<file path="config.mk">
export PLATFORM = ihp-sg13g2
export DESIGN_NAME = tristate_bus_arbiter_flat
export DESIGN_NICKNAME = d
export VERILOG_FILES = /design/src/rtl/tristate_bus_pkg.sv /design/src/rtl/tristate_bus_arbiter_if.sv /design/src/rtl/tristate_bus_arbiter_rr_pick.sv /design/src/rtl/tristate_bus_arbiter.sv /design/src/flat_wrapper.sv
export SDC_FILE = /design/constraint.sdc
export NUM_CORES = 1
export LEC_CHECK = 0
export ABC_CLOCK_PERIOD_IN_PS = 1100
export BUFFER_PORTS_ARGS = -buffer_cell sg13g2_buf_4
export CAP_MARGIN = 20
export CORE_AREA = 20 20 83 86
export CTS_CLUSTER_SIZE = 5
export DETAILED_ROUTE_END_ITERATION = 10
export DIE_AREA = 0 0 103 106
export SLEW_MARGIN = 20
export SYNTH_ARGS = -nofsm -noshare
export SYNTH_HDL_FRONTEND = slang
export SYNTH_SLANG_ARGS = --single-unit
</file>
<file path="constraint.sdc">
create_clock -name clk -period 1.1 [get_ports clk]
set_clock_uncertainty 0.1 [all_clocks]
set_input_delay 0.055 -clock clk [delete_from_list [all_inputs] [get_ports clk]]
set_output_delay 0.055 -clock clk [all_outputs]
set_load 0.02 [all_outputs]
</file>
<file path="src/rtl/tristate_bus_pkg.sv">
// Shared types and defaults for the tri-state bus arbiter.
package tristate_bus_pkg;

  localparam int unsigned DefNumReq  = 4;
  localparam int unsigned DefTurnCyc = 1;
  localparam int unsigned DefTimeout = 16;

  typedef enum logic [1:0] {
    StIdle = 2'd0,
    StOwn  = 2'd1,
    StTurn = 2'd2
  } arb_state_e;

  // Width of an index over n items, never narrower than one bit.
  function automatic int unsigned owner_id_w(input int unsigned n);
    return (n > 1) ? $clog2(n) : 1;
  endfunction

endpackage

</file>
<file path="src/rtl/tristate_bus_arbiter_if.sv">
// Requester/bus-driver signal bundle; master is the arbiter side, slave the agent side.
interface tristate_bus_arbiter_if
  import tristate_bus_pkg::*;
#(
  parameter int unsigned NUM_REQ = DefNumReq
) ();

  localparam int unsigned IdW = owner_id_w(NUM_REQ);

  logic [NUM_REQ-1:0] req;
  logic [NUM_REQ-1:0] last;
  logic [NUM_REQ-1:0] gnt;
  logic [NUM_REQ-1:0] drv_en_n;
  logic               bus_busy;
  logic [IdW-1:0]     owner_id;
  logic               timeout;

  modport master (
    input  req,
    input  last,
    output gnt,
    output drv_en_n,
    output bus_busy,
    output owner_id,
    output timeout
  );

  modport slave (
    output req,
    output last,
    input  gnt,
    input  drv_en_n,
    input  bus_busy,
    input  owner_id,
    input  timeout
  );

endinterface

</file>
<file path="src/rtl/tristate_bus_arbiter_rr_pick.sv">
// Combinational round-robin picker: first set req bit at or above ptr, wrapping.
module rr_pick
  import tristate_bus_pkg::*;
#(
  parameter int unsigned NUM_REQ = DefNumReq,
  localparam int unsigned IdW    = owner_id_w(NUM_REQ)
) (
  input  logic [NUM_REQ-1:0] req,
  input  logic [IdW-1:0]     ptr,
  output logic [NUM_REQ-1:0] onehot,
  output logic [IdW-1:0]     idx,
  output logic               any
);

  int unsigned    pos;
  logic [IdW-1:0] pos_idx;

  always_comb begin
    onehot  = '0;
    idx     = '0;
    any     = 1'b0;
    pos     = 0;
    pos_idx = '0;
    for (int unsigned i = 0; i < NUM_REQ; i++) begin
      pos = int'(ptr) + i;
      if (pos >= NUM_REQ) begin
        pos = pos - NUM_REQ;
      end
      pos_idx = IdW'(pos);
      if (!any && req[pos_idx]) begin
        any             = 1'b1;
        idx             = pos_idx;
        onehot[pos_idx] = 1'b1;
      end
    end
  end

endmodule

</file>
<file path="src/rtl/tristate_bus_arbiter.sv">
// Round-robin owner sequencer for a shared tri-state bus with forced turnaround gaps.
// Optional forced release after TIMEOUT owned cycles when BUS_TIMEOUT_EN is defined.
module tristate_bus_arbiter
  import tristate_bus_pkg::*;
#(
  parameter int unsigned NUM_REQ  = DefNumReq,
  parameter int unsigned TURN_CYC = DefTurnCyc,
  parameter int unsigned TIMEOUT  = DefTimeout
) (
  input logic                    clk,
  input logic                    rst_n,
  tristate_bus_arbiter_if.master bus
);

  localparam int unsigned      IdW      = owner_id_w(NUM_REQ);
  localparam int unsigned      TurnW    = owner_id_w(TURN_CYC);
  localparam logic [IdW-1:0]   LastId   = IdW'(NUM_REQ - 1);
  localparam logic [TurnW-1:0] TurnLoad = TurnW'(TURN_CYC - 1);

  arb_state_e         state_q, state_d;
  logic [NUM_REQ-1:0] gnt_q, gnt_d;
  logic [NUM_REQ-1:0] drv_q, drv_d;
  logic               busy_q, busy_d;
  logic [IdW-1:0]     owner_q, owner_d;
  logic [IdW-1:0]     ptr_q, ptr_d;
  logic [TurnW-1:0]   turn_q, turn_d;

  logic [NUM_REQ-1:0] pick_onehot;
  logic [IdW-1:0]     pick_idx;
  logic               pick_any;
  logic               grant_now;
  logic               release_req;
  logic               forced_rel;

  rr_pick #(
    .NUM_REQ(NUM_REQ)
  ) u_rr_pick (
    .req   (bus.req),
    .ptr   (ptr_q),
    .onehot(pick_onehot),
    .idx   (pick_idx),
    .any   (pick_any)
  );

`ifdef BUS_TIMEOUT_EN
  localparam int unsigned OccW = owner_id_w(TIMEOUT);
  logic [OccW-1:0] occ_q, occ_d;
  logic            tmo_q, tmo_d;
  assign forced_rel = (occ_q == OccW'(TIMEOUT - 1));
`else
  logic unused_timeout_cfg;
  assign unused_timeout_cfg = ^TIMEOUT;
  assign forced_rel = 1'b0;
`endif

  // Only the current owner's req/last bits can end a tenure.
  assign release_req = !bus.req[owner_q] || bus.last[owner_q];

  always_comb begin
    state_d   = state_q;
    gnt_d     = gnt_q;
    busy_d    = busy_q;
    owner_d   = owner_q;
    ptr_d     = ptr_q;
    turn_d    = turn_q;
    grant_now = 1'b0;
`ifdef BUS_TIMEOUT_EN
    occ_d     = occ_q;
    tmo_d     = 1'b0;
`endif

    unique case (state_q)
      StIdle: begin
        if (pick_any) begin
          grant_now = 1'b1;
        end
      end
      StOwn: begin
        if (release_req || forced_rel) begin
          state_d = StTurn;
          gnt_d   = '0;
          busy_d  = 1'b0;
          ptr_d   = (owner_q == LastId) ? '0 : owner_q + IdW'(1);
          turn_d  = TurnLoad;
`ifdef BUS_TIMEOUT_EN
          tmo_d   = forced_rel && !release_req;
`endif
        end else begin
`ifdef BUS_TIMEOUT_EN
          occ_d = occ_q + OccW'(1);
`endif
        end
      end
      StTurn: begin
        if (turn_q == '0) begin
          // Turnaround done: hand straight to a waiting requester if there is one.
          if (pick_any) begin
            grant_now = 1'b1;
          end else begin
            state_d = StIdle;
          end
        end else begin
          turn_d = turn_q - TurnW'(1);
        end
      end
      default: begin
        state_d = StIdle;
        gnt_d   = '0;
        busy_d  = 1'b0;
      end
    endcase

    if (grant_now) begin
      state_d = StOwn;
      gnt_d   = pick_onehot;
      busy_d  = 1'b1;
      owner_d = pick_idx;
`ifdef BUS_TIMEOUT_EN
      occ_d   = '0;
`endif
    end

    drv_d = ~gnt_d;
  end

  always_ff @(posedge clk or negedge rst_n) begin
    if (!rst_n) begin
      state_q <= StIdle;
      gnt_q   <= '0;
      drv_q   <= '1;
      busy_q  <= 1'b0;
      owner_q <= '0;
      ptr_q   <= '0;
      turn_q  <= '0;
    end else begin
      state_q <= state_d;
      gnt_q   <= gnt_d;
      drv_q   <= drv_d;
      busy_q  <= busy_d;
      owner_q <= owner_d;
      ptr_q   <= ptr_d;
      turn_q  <= turn_d;
    end
  end

`ifdef BUS_TIMEOUT_EN
  always_ff @(posedge clk or negedge rst_n) begin
    if (!rst_n) begin
      occ_q <= '0;
      tmo_q <= 1'b0;
    end else begin
      occ_q <= occ_d;
      tmo_q <= tmo_d;
    end
  end

  assign bus.timeout = tmo_q;
`else
  assign bus.timeout = 1'b0;
`endif

  assign bus.gnt      = gnt_q;
  assign bus.drv_en_n = drv_q;
  assign bus.bus_busy = busy_q;
  assign bus.owner_id = owner_q;

endmodule

</file>
<file path="src/flat_wrapper.sv">
// flat-port wrapper written by rule: the top's interface ports become plain ports
module tristate_bus_arbiter_flat import tristate_bus_pkg::*;
#(
  parameter int unsigned NUM_REQ  = DefNumReq,
  parameter int unsigned TURN_CYC = DefTurnCyc,
  parameter int unsigned TIMEOUT  = DefTimeout
)
  (clk, rst_n, bus_req, bus_last, bus_gnt, bus_drv_en_n, bus_bus_busy, bus_owner_id, bus_timeout);
  tristate_bus_arbiter_if #(.NUM_REQ(NUM_REQ)) bus_i ();
  input logic clk;
  input logic rst_n;
  input wire logic [$bits(bus_i.req)-1:0] bus_req;
  input wire logic [$bits(bus_i.last)-1:0] bus_last;
  output wire logic [$bits(bus_i.gnt)-1:0] bus_gnt;
  output wire logic [$bits(bus_i.drv_en_n)-1:0] bus_drv_en_n;
  output wire logic [$bits(bus_i.bus_busy)-1:0] bus_bus_busy;
  output wire logic [$bits(bus_i.owner_id)-1:0] bus_owner_id;
  output wire logic [$bits(bus_i.timeout)-1:0] bus_timeout;
  assign bus_i.req = bus_req;
  assign bus_i.last = bus_last;
  assign bus_gnt = bus_i.gnt;
  assign bus_drv_en_n = bus_i.drv_en_n;
  assign bus_bus_busy = bus_i.bus_busy;
  assign bus_owner_id = bus_i.owner_id;
  assign bus_timeout = bus_i.timeout;
  tristate_bus_arbiter #(.NUM_REQ(NUM_REQ), .TURN_CYC(TURN_CYC), .TIMEOUT(TIMEOUT)) u_core (.clk(clk), .rst_n(rst_n), .bus(bus_i));
endmodule
</file>
==> key figures, run 1 <==
Floorplanning
  – Core area: roughly 3800 µm²
  – Chip width: 103 µm
  – TAP cells: 0
  – Die Height: 106 µm
  – I/O Pins: 22
  – Full die area: between 10000 and 15000 µm²
  – Starting Density: between 40 and 50%
  – Row cnt: 16

Yosys
  – Post-synth top area cell: dfrbpq_1
  – Netlist cell types: 26
  – Area contributors post-synth: dfrbpq_1 47%, o21ai_1 8.8%, a21oi_1 4.7%, nand2_1 4.2%, mux2_1 3.5%
  – Seq/Total Area, Yosys: between 40% and 50%
  – Synth Instances: 98
  – Post-synth top area share: between 40% and 50%
  – Synth Register Bits: 15
  – Yosys synthesis warning count: 1
  – Syn Nets: between 100 and 150
  – Syn avg cell area: roughly 16 µm²
  – Top_reg_cell synth: dfrbpq_1
  – Cell area after synthesis: between 1500 and 2000 µm²

Status
  – Status: finished with violations
  – Failing checks: setup timing

Setup path
  – Critical setup path kind: reg2reg
  – CP required: roughly 1.1 ns
  – Arr. time, crit path: 1.06 ns
  – Crit. End Element: flip-flop
  – Critical Path Start Type: flip-flop
  – Crit path max fanout: 8

Power
  – Leak Pwr: 124 nW
  – Peak supply drop: about 5300 µV
  – PD cells: roughly 1200 nW/µm²

Detailed routing
  – First-pass DRT Iterations: 4
  – Antenna-violating nets left: 0
  – Routed wire length: 3.23 mm
  – Routed via count: about 770
  – WL per Instance: 24.3 µm
  – DR iter-0 viols: 30
  – Post-route DRC: 0
  – DR vias/cell: around 5.8

Final layout
  – Area grow syn2layout: 25.3%
  – Antenna Cells: 0
  – Fin util: 51.5%
  – Non-Filler Instances: about 130
  – Share of cells above drive strength 1: roughly a quarter
  – Nets: about 140
  – Final instance area: 1940 µm²
  – Filler Cell Count: around 230

Timing
  – Slew @ Worst Pin: 0.255 ns
  – Min setup slack post-route: -0.00656 ns
  – Slew headroom: roughly nine tenths
  – Final-report hold violation count: 0
  – Worst hold slack: ~0.024 ns
  – Final period util: 101%
  – Tmin final: 1.11 ns
  – Max-fanout violation count: 0
  – Peak Freq: 904 MHz
  – Setup TNS Final: -0.0114 ns
  – RSZ-0062 raised after global routing: yes
  – Final setup fails: 2
  – Count of pins over their slew limit: 0

CTS
  – TritonCTS Sinks: 15
  – H-tree lvl count: 2
  – Worst skew pair latency: around 0.18 ns
  – Max Buffers Root-to-Sink: 2
  – Clock transition at the registers of the reported paths: 0.05 ns
  – CTS Buf Count: 5
  – TritonCTS clock tree: done
  – Clock root buffer: buf_2

Global route
  – Tot GR Track Use: 4.34%
  – Largest net degree at the start of global routing: 9
  – GRT Metal3 Usage: about 6.7%
  – GRT overflow: 0
  – GRT busiest layer: Metal2
  – Metal2 usage: 11.4%
  – Number of global-route vias before repair: roughly 800
  – Antenna violations before repair: 0
  – Metal4 GRT Util: 0%
  – Wire length of the first global-routing pass: a little over 5 mm

Placement
  – Cell area after placement: approximately 1800 µm²
  – PortBufs: 20
  – Placed cell count: about 120
  – DP Wirelength: approximately 2.4 mm
  – Routability Congestion: between 0.4 and 0.5

Job
  – Max-cap violation count: 0

Min path
  – Min-Delay Path Class: in2reg
==> final cells by class <==
| cell class | count | area, µm² | share of cell area (%) |
|---|---|---|---|
| Clock buffer | 5 | 45.4 | 2.33 |
| Clock inverter | 1 | 5.44 | 0.280 |
| Inverter | 8 | 43.5 | 2.24 |
| Multi-Input combinational cell | 68 | 693 | 35.7 |
| Sequential cell | 15 | 738 | 38.0 |
| Tie cell | 1 | 7.26 | 0.373 |
| Timing Repair Buffer | 35 | 410 | 21.1 |
==> layer usage <==
metal   vias up  routed length (µm)
Metal1      415                   -
Metal2      351                1770
Metal5        -                   0
Metal4        0                  29
Metal3        8                1430
==> cells in the mapped netlist (2+ instances only) <==
cell      count
nand2_1       9
a21oi_1       8
buf_4         2
mux2_1        3
dfrbpq_1     15
a21o_1        4
a22oi_1       3
nor2_1        4
buf_8         2
inv_1         8
nand4_1       3
o21ai_1      15
nand2b_1      4
or2_1         3
nand3b_1      2
nor2b_1       3
==> worst max-delay path: stages, from the launching register on <==
cell and delay (ns):
dfrbpq_2 0.21, nor2b_1 0.09, a22oi_1 0.16, a21oi_2 0.10
or2_2 0.20, buf_1 0.09, o21ai_1 0.03
==> final timing paths <==
check	startpoint	end	slack, ns	cells after the start
setup / recovery	u_core.bus.owner_id[0]	u_core.state_q[0]	-0.007	6
hold / removal	bus_req[2]	u_core.bus.owner_id[1]	0.02	3
setup reg to reg	u_core.bus.owner_id[0]	u_core.state_q[0]	-0.007	6
hold reg to reg	u_core.bus.owner_id[1]	u_core.bus.owner_id[1]	0.23	2
max in group asynchronous	rst_n	u_core.bus.gnt[1]	0.33	3
min in group asynchronous	rst_n	u_core.bus.drv_en_n[3]	0.36	2
==> where the power goes <==
group          switching, mW  internal [mW]
registers              0.135           1.06
logic                  0.465          0.449
clock network          0.120         0.0925
total                  0.721           1.60
==> what timing repair did <==
item,4_1_cts,5_1_grt
endpoints found under the setup margin,4,10
resized for setup,1,6
hold buffers,1,0
pin swaps,0,5
endpoints found under the hold margin,7,0
setup buffers,0,4
==> cells by family after synthesis <==
kind of cell / share of synthesized area (%)
AO/OA/AOI/OAI: 19.8
XOR/XNOR: 0.936
buffers and inverters: 8.77
flip-flops: 47.4
multiplexers: 3.51
other: 0.468
AND/OR/NAND/NOR: 19.2
==> cell usage in the layout, fill, tap and decap left out, drive strengths merged <==
master / netlist / final
or2: 4 / 4
nor2: 4 / 4
buf: 6 / 39
tielo: 1 / 1
and2: 1 / 1
dlygate4sd3: 0 / 1
a21o: 4 / 4
xor2: 1 / 1
nand4: 3 / 3
nand3: 1 / 1
nand2: 9 / 9
mux2: 3 / 3
a21oi: 8 / 8
nor3: 2 / 2
a22oi: 3 / 3
dfrbpq: 15 / 15
nor2b: 3 / 3
nand2b: 4 / 4
inv: 8 / 9
a221oi: 1 / 1
o21ai: 15 / 15
nand3b: 2 / 2
==> through the flow <==
stage | worst slack [ns] | power [mW]
after floorplan | 0.0366 | 1.73
after global placement | 0.0623 | 2.02
after detailed placement | 0.0132 | 2.05
after CTS | 0.0273 | 2.27
after global routing | -0.0449 | 2.47
final | -0.00656 | 2.33
==> registers in the layout (all words and copies together) (netlist names) <==
name	cells
u_core.bus.owner_id	2
u_core.bus.bus_busy	1
u_core.bus.drv_en_n	4
u_core.ptr_q	2
u_core.state_q	2
u_core.bus.gnt	4
Note: power is estimated with default switching activity, not from simulation.
==> run 2, diff against run 1 <==
Settings changed: SKIP_CTS_REPAIR_TIMING set to 1.
==> run 2 against run 1 <==
  * The run still ends with setup timing unresolved
  * Clock-buffer cell count unchanged
  * Via count unchanged
  * Register-to-register slack about the same
  * Critical endpoint unchanged
  * Largest cell class unchanged
==> key figures, run 2 (synthesis results as in run 1) <==
Power
  – Power Total: 2.33 mW (about the same)
  – Seq pwr share: 51.5% (about the same)
  – Comb pwr share: 39.3% (about the same)
  – Leak Pwr: 124 nW (unchanged)
  – Switching Fraction: 31.0% (about the same)
  – PD cells: 1200 nW/µm² (about the same)
  – NetSw: 721 µW (about the same)
  – Peak supply drop: 5260 µV (about the same)
  – Cell-internal power: 1.60 mW (unchanged)
  – Clock power frac: 9.2% (about the same)

Final layout
  – Antenna Cells: 0 (unchanged)
  – Nets: 144 (unchanged)
  – Commonest non-fill, non-tap cells in the layout: 20 x buf_4, 15 x o21ai_1, 13 x buf_1, 13 x dfrbpq_1, 9 x inv_1
  – Area grow syn2layout: 25.3% (unchanged)
  – Commonest non-fill, non-tap cell in the layout: buf_4
  – Non-Filler Instances: 133 (unchanged)
  – Share of cells above drive strength 1: 26.3% (unchanged)
  – Final instance area: 1940 µm² (unchanged)
  – Fin util: 51.5% (unchanged)

CTS
  – Worst skew pair latency: 0.18 ns (about the same)
  – CTS Buf Count: 5 (unchanged)
  – Clock root buffer: buf_2
  – TritonCTS Sinks: 15 (unchanged)
  – H-tree lvl count: 2 (unchanged)
  – Max Buffers Root-to-Sink: 2 (unchanged)
  – Clock transition at the registers of the reported paths: 0.05 ns (about the same)
  – TritonCTS clock tree: done

Setup path
  – Max incr delay on CP: 0.21 ns (about the same)
  – Crit path max fanout: 8 (unchanged)
  – Arr. time, crit path: 1.06 ns (about the same)
  – Critical-path cell list: nor2b_1, a22oi_1, a21oi_2, or2_2, buf_1, o21ai_1
  – CP required: 1.05 ns (about the same)
  – Critical Path Start Type: flip-flop
  – Worst path slowest cell: dfrbpq_2
  – Crit. End Element: flip-flop
  – Critical setup path kind: reg2reg

Floorplanning
  – Chip width: 103 µm (unchanged)
  – I/O Pins: 22 (unchanged)
  – Full die area: 10900 µm² (unchanged)
  – Core area: 3770 µm² (unchanged)
  – Starting Density: 41.1% (unchanged)
  – Die Height: 106 µm (unchanged)
  – TAP cells: 0 (unchanged)
  – Row cnt: 16 (unchanged)

Timing
  – RSZ-0062 raised after global routing: yes
  – Min setup slack post-route: -0.00640 ns (+0.000164 ns)
  – Final setup fails: 2 (unchanged)
  – Count of pins over their slew limit: 0 (unchanged)
  – Final period util: 101% (about the same)
  – Peak Freq: 904 MHz (about the same)
  – Max-fanout violation count: 0 (unchanged)
  – Final-report hold violation count: 0 (unchanged)
  – Tmin final: 1.11 ns (-0.000164 ns)
  – Setup TNS Final: -0.0110 ns (+0.000329 ns)
  – Slew @ Worst Pin: 0.255 ns (-0.00000167 ns)
  – Slew headroom: 89.8% (about the same)

Placement
  – DP Wirelength: 2.44 mm (unchanged)
  – Cell area after placement: 1820 µm² (unchanged)
  – Routability Congestion: 0.487 (unchanged)
  – Placed cell count: 122 (unchanged)
  – PortBufs: 20 (unchanged)

Detailed routing
  – Routed via count: 774 (unchanged)
  – Metal3 routed WL: 1.43 mm (about the same)
  – Routed wl Metal4: 29 µm (unchanged)
  – WL per Instance: 24.3 µm (unchanged)
  – DR iter-0 viols: 33 (+10%)
  – DR vias/cell: 5.82 (unchanged)
  – Antenna-violating nets left: 0 (unchanged)
  – Metal2 WL: 1.77 mm (unchanged)
  – First-pass DRT Iterations: 4 (unchanged)
  – Post-route DRC: 0 (unchanged)
  – Routed wire length: 3.23 mm (unchanged)

Job
  – Max-cap violation count: 0 (unchanged)

Global route
  – Wire length of the first global-routing pass: 5.06 mm (-0.43%)
  – Number of global-route vias before repair: 801 (-0.25%)
  – Antenna violations before repair: 0 (unchanged)
  – GRT overflow: 0 (unchanged)
  – Tot GR Track Use: 4.33% (-0.0096 points)
  – Largest net degree at the start of global routing: 9 (unchanged)

Status
  – Status: finished with violations
  – Failing checks: setup timing

Min path
  – Min-Delay Path Class: in2reg
[run 2: path summary, 6_finish.rpt]
kind	from	slack [ns]	depth (start not counted)	endpoint
worst max-delay path	u_core.bus.owner_id[0]	-0.006	6	u_core.state_q[0]
worst min-delay path	bus_req[2]	0.02	3	u_core.bus.owner_id[1]
worst max register to register	u_core.bus.owner_id[0]	-0.006	6	u_core.state_q[0]
worst min register to register	u_core.bus.owner_id[1]	0.23	2	u_core.bus.owner_id[1]
max in group asynchronous	rst_n	0.33	3	u_core.bus.gnt[1]
min in group asynchronous	rst_n	0.36	2	u_core.bus.drv_en_n[3]
[run 2: power groups by stage]
stage / Clock [mW] / Sequential, mW / Combinational [mW]
3_3_place_gp: 0 / 1.20 / 0.824
4_1_cts: 0.221 / 1.20 / 0.849
5_1_grt: 0.240 / 1.22 / 1.00
3_5_place_dp: 0 / 1.21 / 0.844
2_1_floorplan: 0 / 1.21 / 0.520
6_report: 0.213 / 1.20 / 0.914
[run 2: worst max-delay path: cells and delay by family, from the launching register on]
family / cells / cell delay, ns
AO/OA/AOI/OAI: 3 / 0.29
buffers and inverters: 1 / 0.09
flip-flops: 1 / 0.21
AND/OR/NAND/NOR: 2 / 0.29
[run 2: area by class of cell]
class                           count  area, µm²
Fill cell                         232       1830
Sequential cell                    15        738
Multi-Input combinational cell     68        693
Timing Repair Buffer               35        410
Clock buffer                        5       45.4
Inverter                            8       43.5
Tie cell                            1       7.26
Clock inverter                      1       5.44
[run 2: per-layer routing]
| metal | global-route usage (%) | share of wire [%] | vias up |
|---|---|---|---|
| Metal3 | 6.71 | 44 | 8 |
| Metal4 | 0 | 0.90 | 0 |
| Metal1 | - | - | 415 |
| Metal5 | 0 | 0 | - |
| Metal2 | 11.3 | 55 | 351 |
[run 2: stage by stage]
step	setup slack, ns	hold WS (ns)
global route	-0.0449	0.0289
detailed placement	0.0132	0.178
finish	-0.00640	0.0239
global placement	0.0623	0.172
floorplan	0.0366	0.0520
CTS	-0.00810	-0.00923
==> run 3, diff against run 2 <==
Settings changed: CTS_BUF_LIST set to sg13g2_buf_16.
==> run 3 against run 2 <==
  * The flow now finishes without violations
  * Global-route usage up 0.12 points
  * Worst hold slack gained 0.020 ns
  * Combinational power fell by 2%
  * Design area up 8.0%
  * Die area unchanged
  * Maximum frequency up 1.6%
  * Sequential cell count stayed put
  * Largest cell class unchanged
  * Total power is 28% higher
==> key figures, run 3 (synthesis results as in run 1) <==
Power
  – Clock power frac: 29.2% (+20 points)
  – Peak supply drop: 6290 µV (+20%)
  – NetSw: 802 µW (+11%)
  – Comb pwr share: 30.2% (-9.1 points)
  – Switching Fraction: 27.0% (-4.0 points)
  – Seq pwr share: 40.5% (-11 points)
  – PD cells: 1420 nW/µm² (+18%)
  – Leak Pwr: 121 nW (-2.3%)
  – Cell-internal power: 2.17 mW (+35%)

Placement
  – PortBufs: 20 (unchanged)
  – Cell area after placement: 1820 µm² (unchanged)
  – DP Wirelength: 2.44 mm (unchanged)
  – Routability Congestion: 0.487 (unchanged)

Detailed routing
  – Metal2 WL: 1.83 mm (+3.2%)
  – Metal3 routed WL: 1.43 mm (-0.35%)
  – Post-route DRC: 0 (unchanged)
  – Routed wl Metal4: 15 µm (-48%)
  – DR iter-0 viols: 10 (-70%)
  – Antenna-violating nets left: 0 (unchanged)
  – DR vias/cell: 5.85 (+0.48%)
  – WL per Instance: 24.9 µm (+2.7%)
  – First-pass DRT Iterations: 2 (-2)
  – Routed via count: 766 (-1.0%)
  – Routed wire length: 3.27 mm (+1.2%)

Timing
  – Max-fanout violation count: 0 (unchanged)
  – Slew headroom: 89.7% (-0.15 points)
  – Final-report hold violation count: 0 (unchanged)
  – Setup TNS Final: 0 ns (+0.0110 ns)
  – Final setup fails: 0 (-2)
  – Count of pins over their slew limit: 0 (unchanged)
  – Tmin final: 1.09 ns (-0.0179 ns)
  – Peak Freq: 919 MHz (+1.6%)
  – Slew @ Worst Pin: 0.259 ns (+0.00381 ns)
  – Final period util: 99.0% (-1.6 points)

Final layout
  – Area grow syn2layout: 35.3%
  – Nets: 142 (-1.4%)
  – Antenna Cells: 0 (unchanged)
  – Commonest non-fill, non-tap cells in the layout: 20 x buf_4, 15 x o21ai_1, 14 x dfrbpq_1
  – Share of cells above drive strength 1: 26.0% (-0.36 points)
  – Register area: 737 µm² (-0.25%)
  – Filler Cell Count: 214 (-7.8%)
  – Multi-input gate area: 693 µm² (unchanged)
  – Commonest non-fill, non-tap cell in the layout: buf_4
  – Final instance area: 2100 µm² (+8.0%)

Min path
  – Min-Delay Path Class: in2async

CTS
  – Worst skew pair latency: 0.13 ns (-0.05 ns)
  – CTS Buf Count: 5 (unchanged)
  – TritonCTS clock tree: done
  – Clock transition at the registers of the reported paths: 0.02 ns (-0.03 ns)
  – Clock root buffer: buf_16
  – TritonCTS Sinks: 15 (unchanged)
  – Max Buffers Root-to-Sink: 2 (unchanged)
  – H-tree lvl count: 2 (unchanged)

Setup path
  – CP required: 1.00 ns (-0.05 ns)
  – Most Frequent Cell on Critical Path: o21ai_1
  – R2R cell count: 6 (unchanged)
  – R2r startpoint: u_core.bus.owner_id[0]
  – FF-to-FF End: u_core.state_q[0]
  – Crit path max fanout: 8 (unchanged)
  – Worst path slowest cell: dfrbpq_2
  – Critical setup path kind: reg2reg
  – Crit. End Element: flip-flop
  – Critical-path cell list: nand2_2, o21ai_1, a21oi_2, or2_2, buf_1, o21ai_1
  – Max incr delay on CP: 0.21 ns (about the same)
  – Critical Path Start Type: flip-flop
  – Reg2Reg Setup Slack: 0.01 ns (+0.02 ns)
  – Arr. time, crit path: 0.99 ns (-0.07 ns)

Global route
  – Tot GR Track Use: 4.45% (+0.12 points)
  – Number of global-route vias before repair: 796 (-0.62%)
  – Largest net degree at the start of global routing: 9 (unchanged)
  – Wire length of the first global-routing pass: 5.14 mm (+1.6%)
  – GRT overflow: 0 (unchanged)
  – Antenna violations before repair: 0 (unchanged)

Floorplanning
  – I/O Pins: 22 (unchanged)
  – Starting Density: 41.1% (unchanged)
  – Full die area: 10900 µm² (unchanged)
  – Chip width: 103 µm (unchanged)
  – Row cnt: 16 (unchanged)
  – Die Height: 106 µm (unchanged)
  – TAP cells: 0 (unchanged)
  – Core area: 3770 µm² (unchanged)

Status
  – Status: completed

Job
  – Max-cap violation count: 0 (unchanged)
## run 3: worst max path at each step
| stage | startpoint | end | slack (ns) | depth (start not counted) |
|---|---|---|---|---|
| after detailed placement | u_core.bus.owner_id[0] | u_core.ptr_q[1] | 0.01 | 5 |
| after CTS | u_core.bus.owner_id[0] | u_core.ptr_q[1] | -0.001 | 5 |
| after floorplan | u_core.bus.owner_id[0] | u_core.ptr_q[0] | 0.04 | 5 |
| after global routing | u_core.bus.owner_id[0] | u_core.state_q[0] | -0.06 | 6 |
| after global placement | bus_req[3] | u_core.bus.gnt[2] | 0.06 | 6 |
| final | u_core.bus.owner_id[0] | u_core.state_q[0] | 0.01 | 6 |
## run 3: metrics by stage
step / power, mW / cells / setup WS [ns] / utilization, % / hold WS (ns)
after floorplan: 1.73 / 98 / 0.0366 / - / 0.0520
after global placement: 2.02 / 122 / 0.0623 / 48.3 / 0.172
after detailed placement: 2.05 / 122 / 0.0132 / 48.3 / 0.178
after CTS: 2.93 / 128 / -0.00128 / 54.5 / 0.0403
after global routing: 3.13 / 131 / -0.0585 / 55.6 / 0.0420
final: 2.97 / 131 / 0.0115 / 55.6 / 0.0434
## run 3: critical path: cells and delay by family (launching register included)
family | cells | cell delay [ns]
AOI/OAI and AO/OA | 3 | 0.30
buffers and inverters | 1 | 0.09
DFF | 1 | 0.21
and+or+nand+nor | 2 | 0.26
## run 3: power groups by stage
stage                     logic, mW  registers [mW]  clock network [mW]
after floorplan               0.520            1.21                   0
after global placement        0.824            1.20                   0
after CTS                     0.850            1.20               0.877
after global routing          0.995            1.23               0.899
final                         0.898            1.20               0.869
after detailed placement      0.844            1.21                   0
## run 3: final cells by class
type / instances / area share (%)
inverter: 8 / 2.07
timing repair buffer: 33 / 18.4
clock buffer: 5 / 10.8
clock inverter: 1 / 0.259
sequential: 15 / 35.1
multi-input combinational: 68 / 33.0
tie: 1 / 0.346
## run 3: per-layer routing
metal	up-vias	share of wire, %	global-route usage, %
Metal5	-	0	0
Metal3	4	44	6.88
Metal4	0	0.46	0
Metal1	410	-	-
Metal2	352	56	11.6
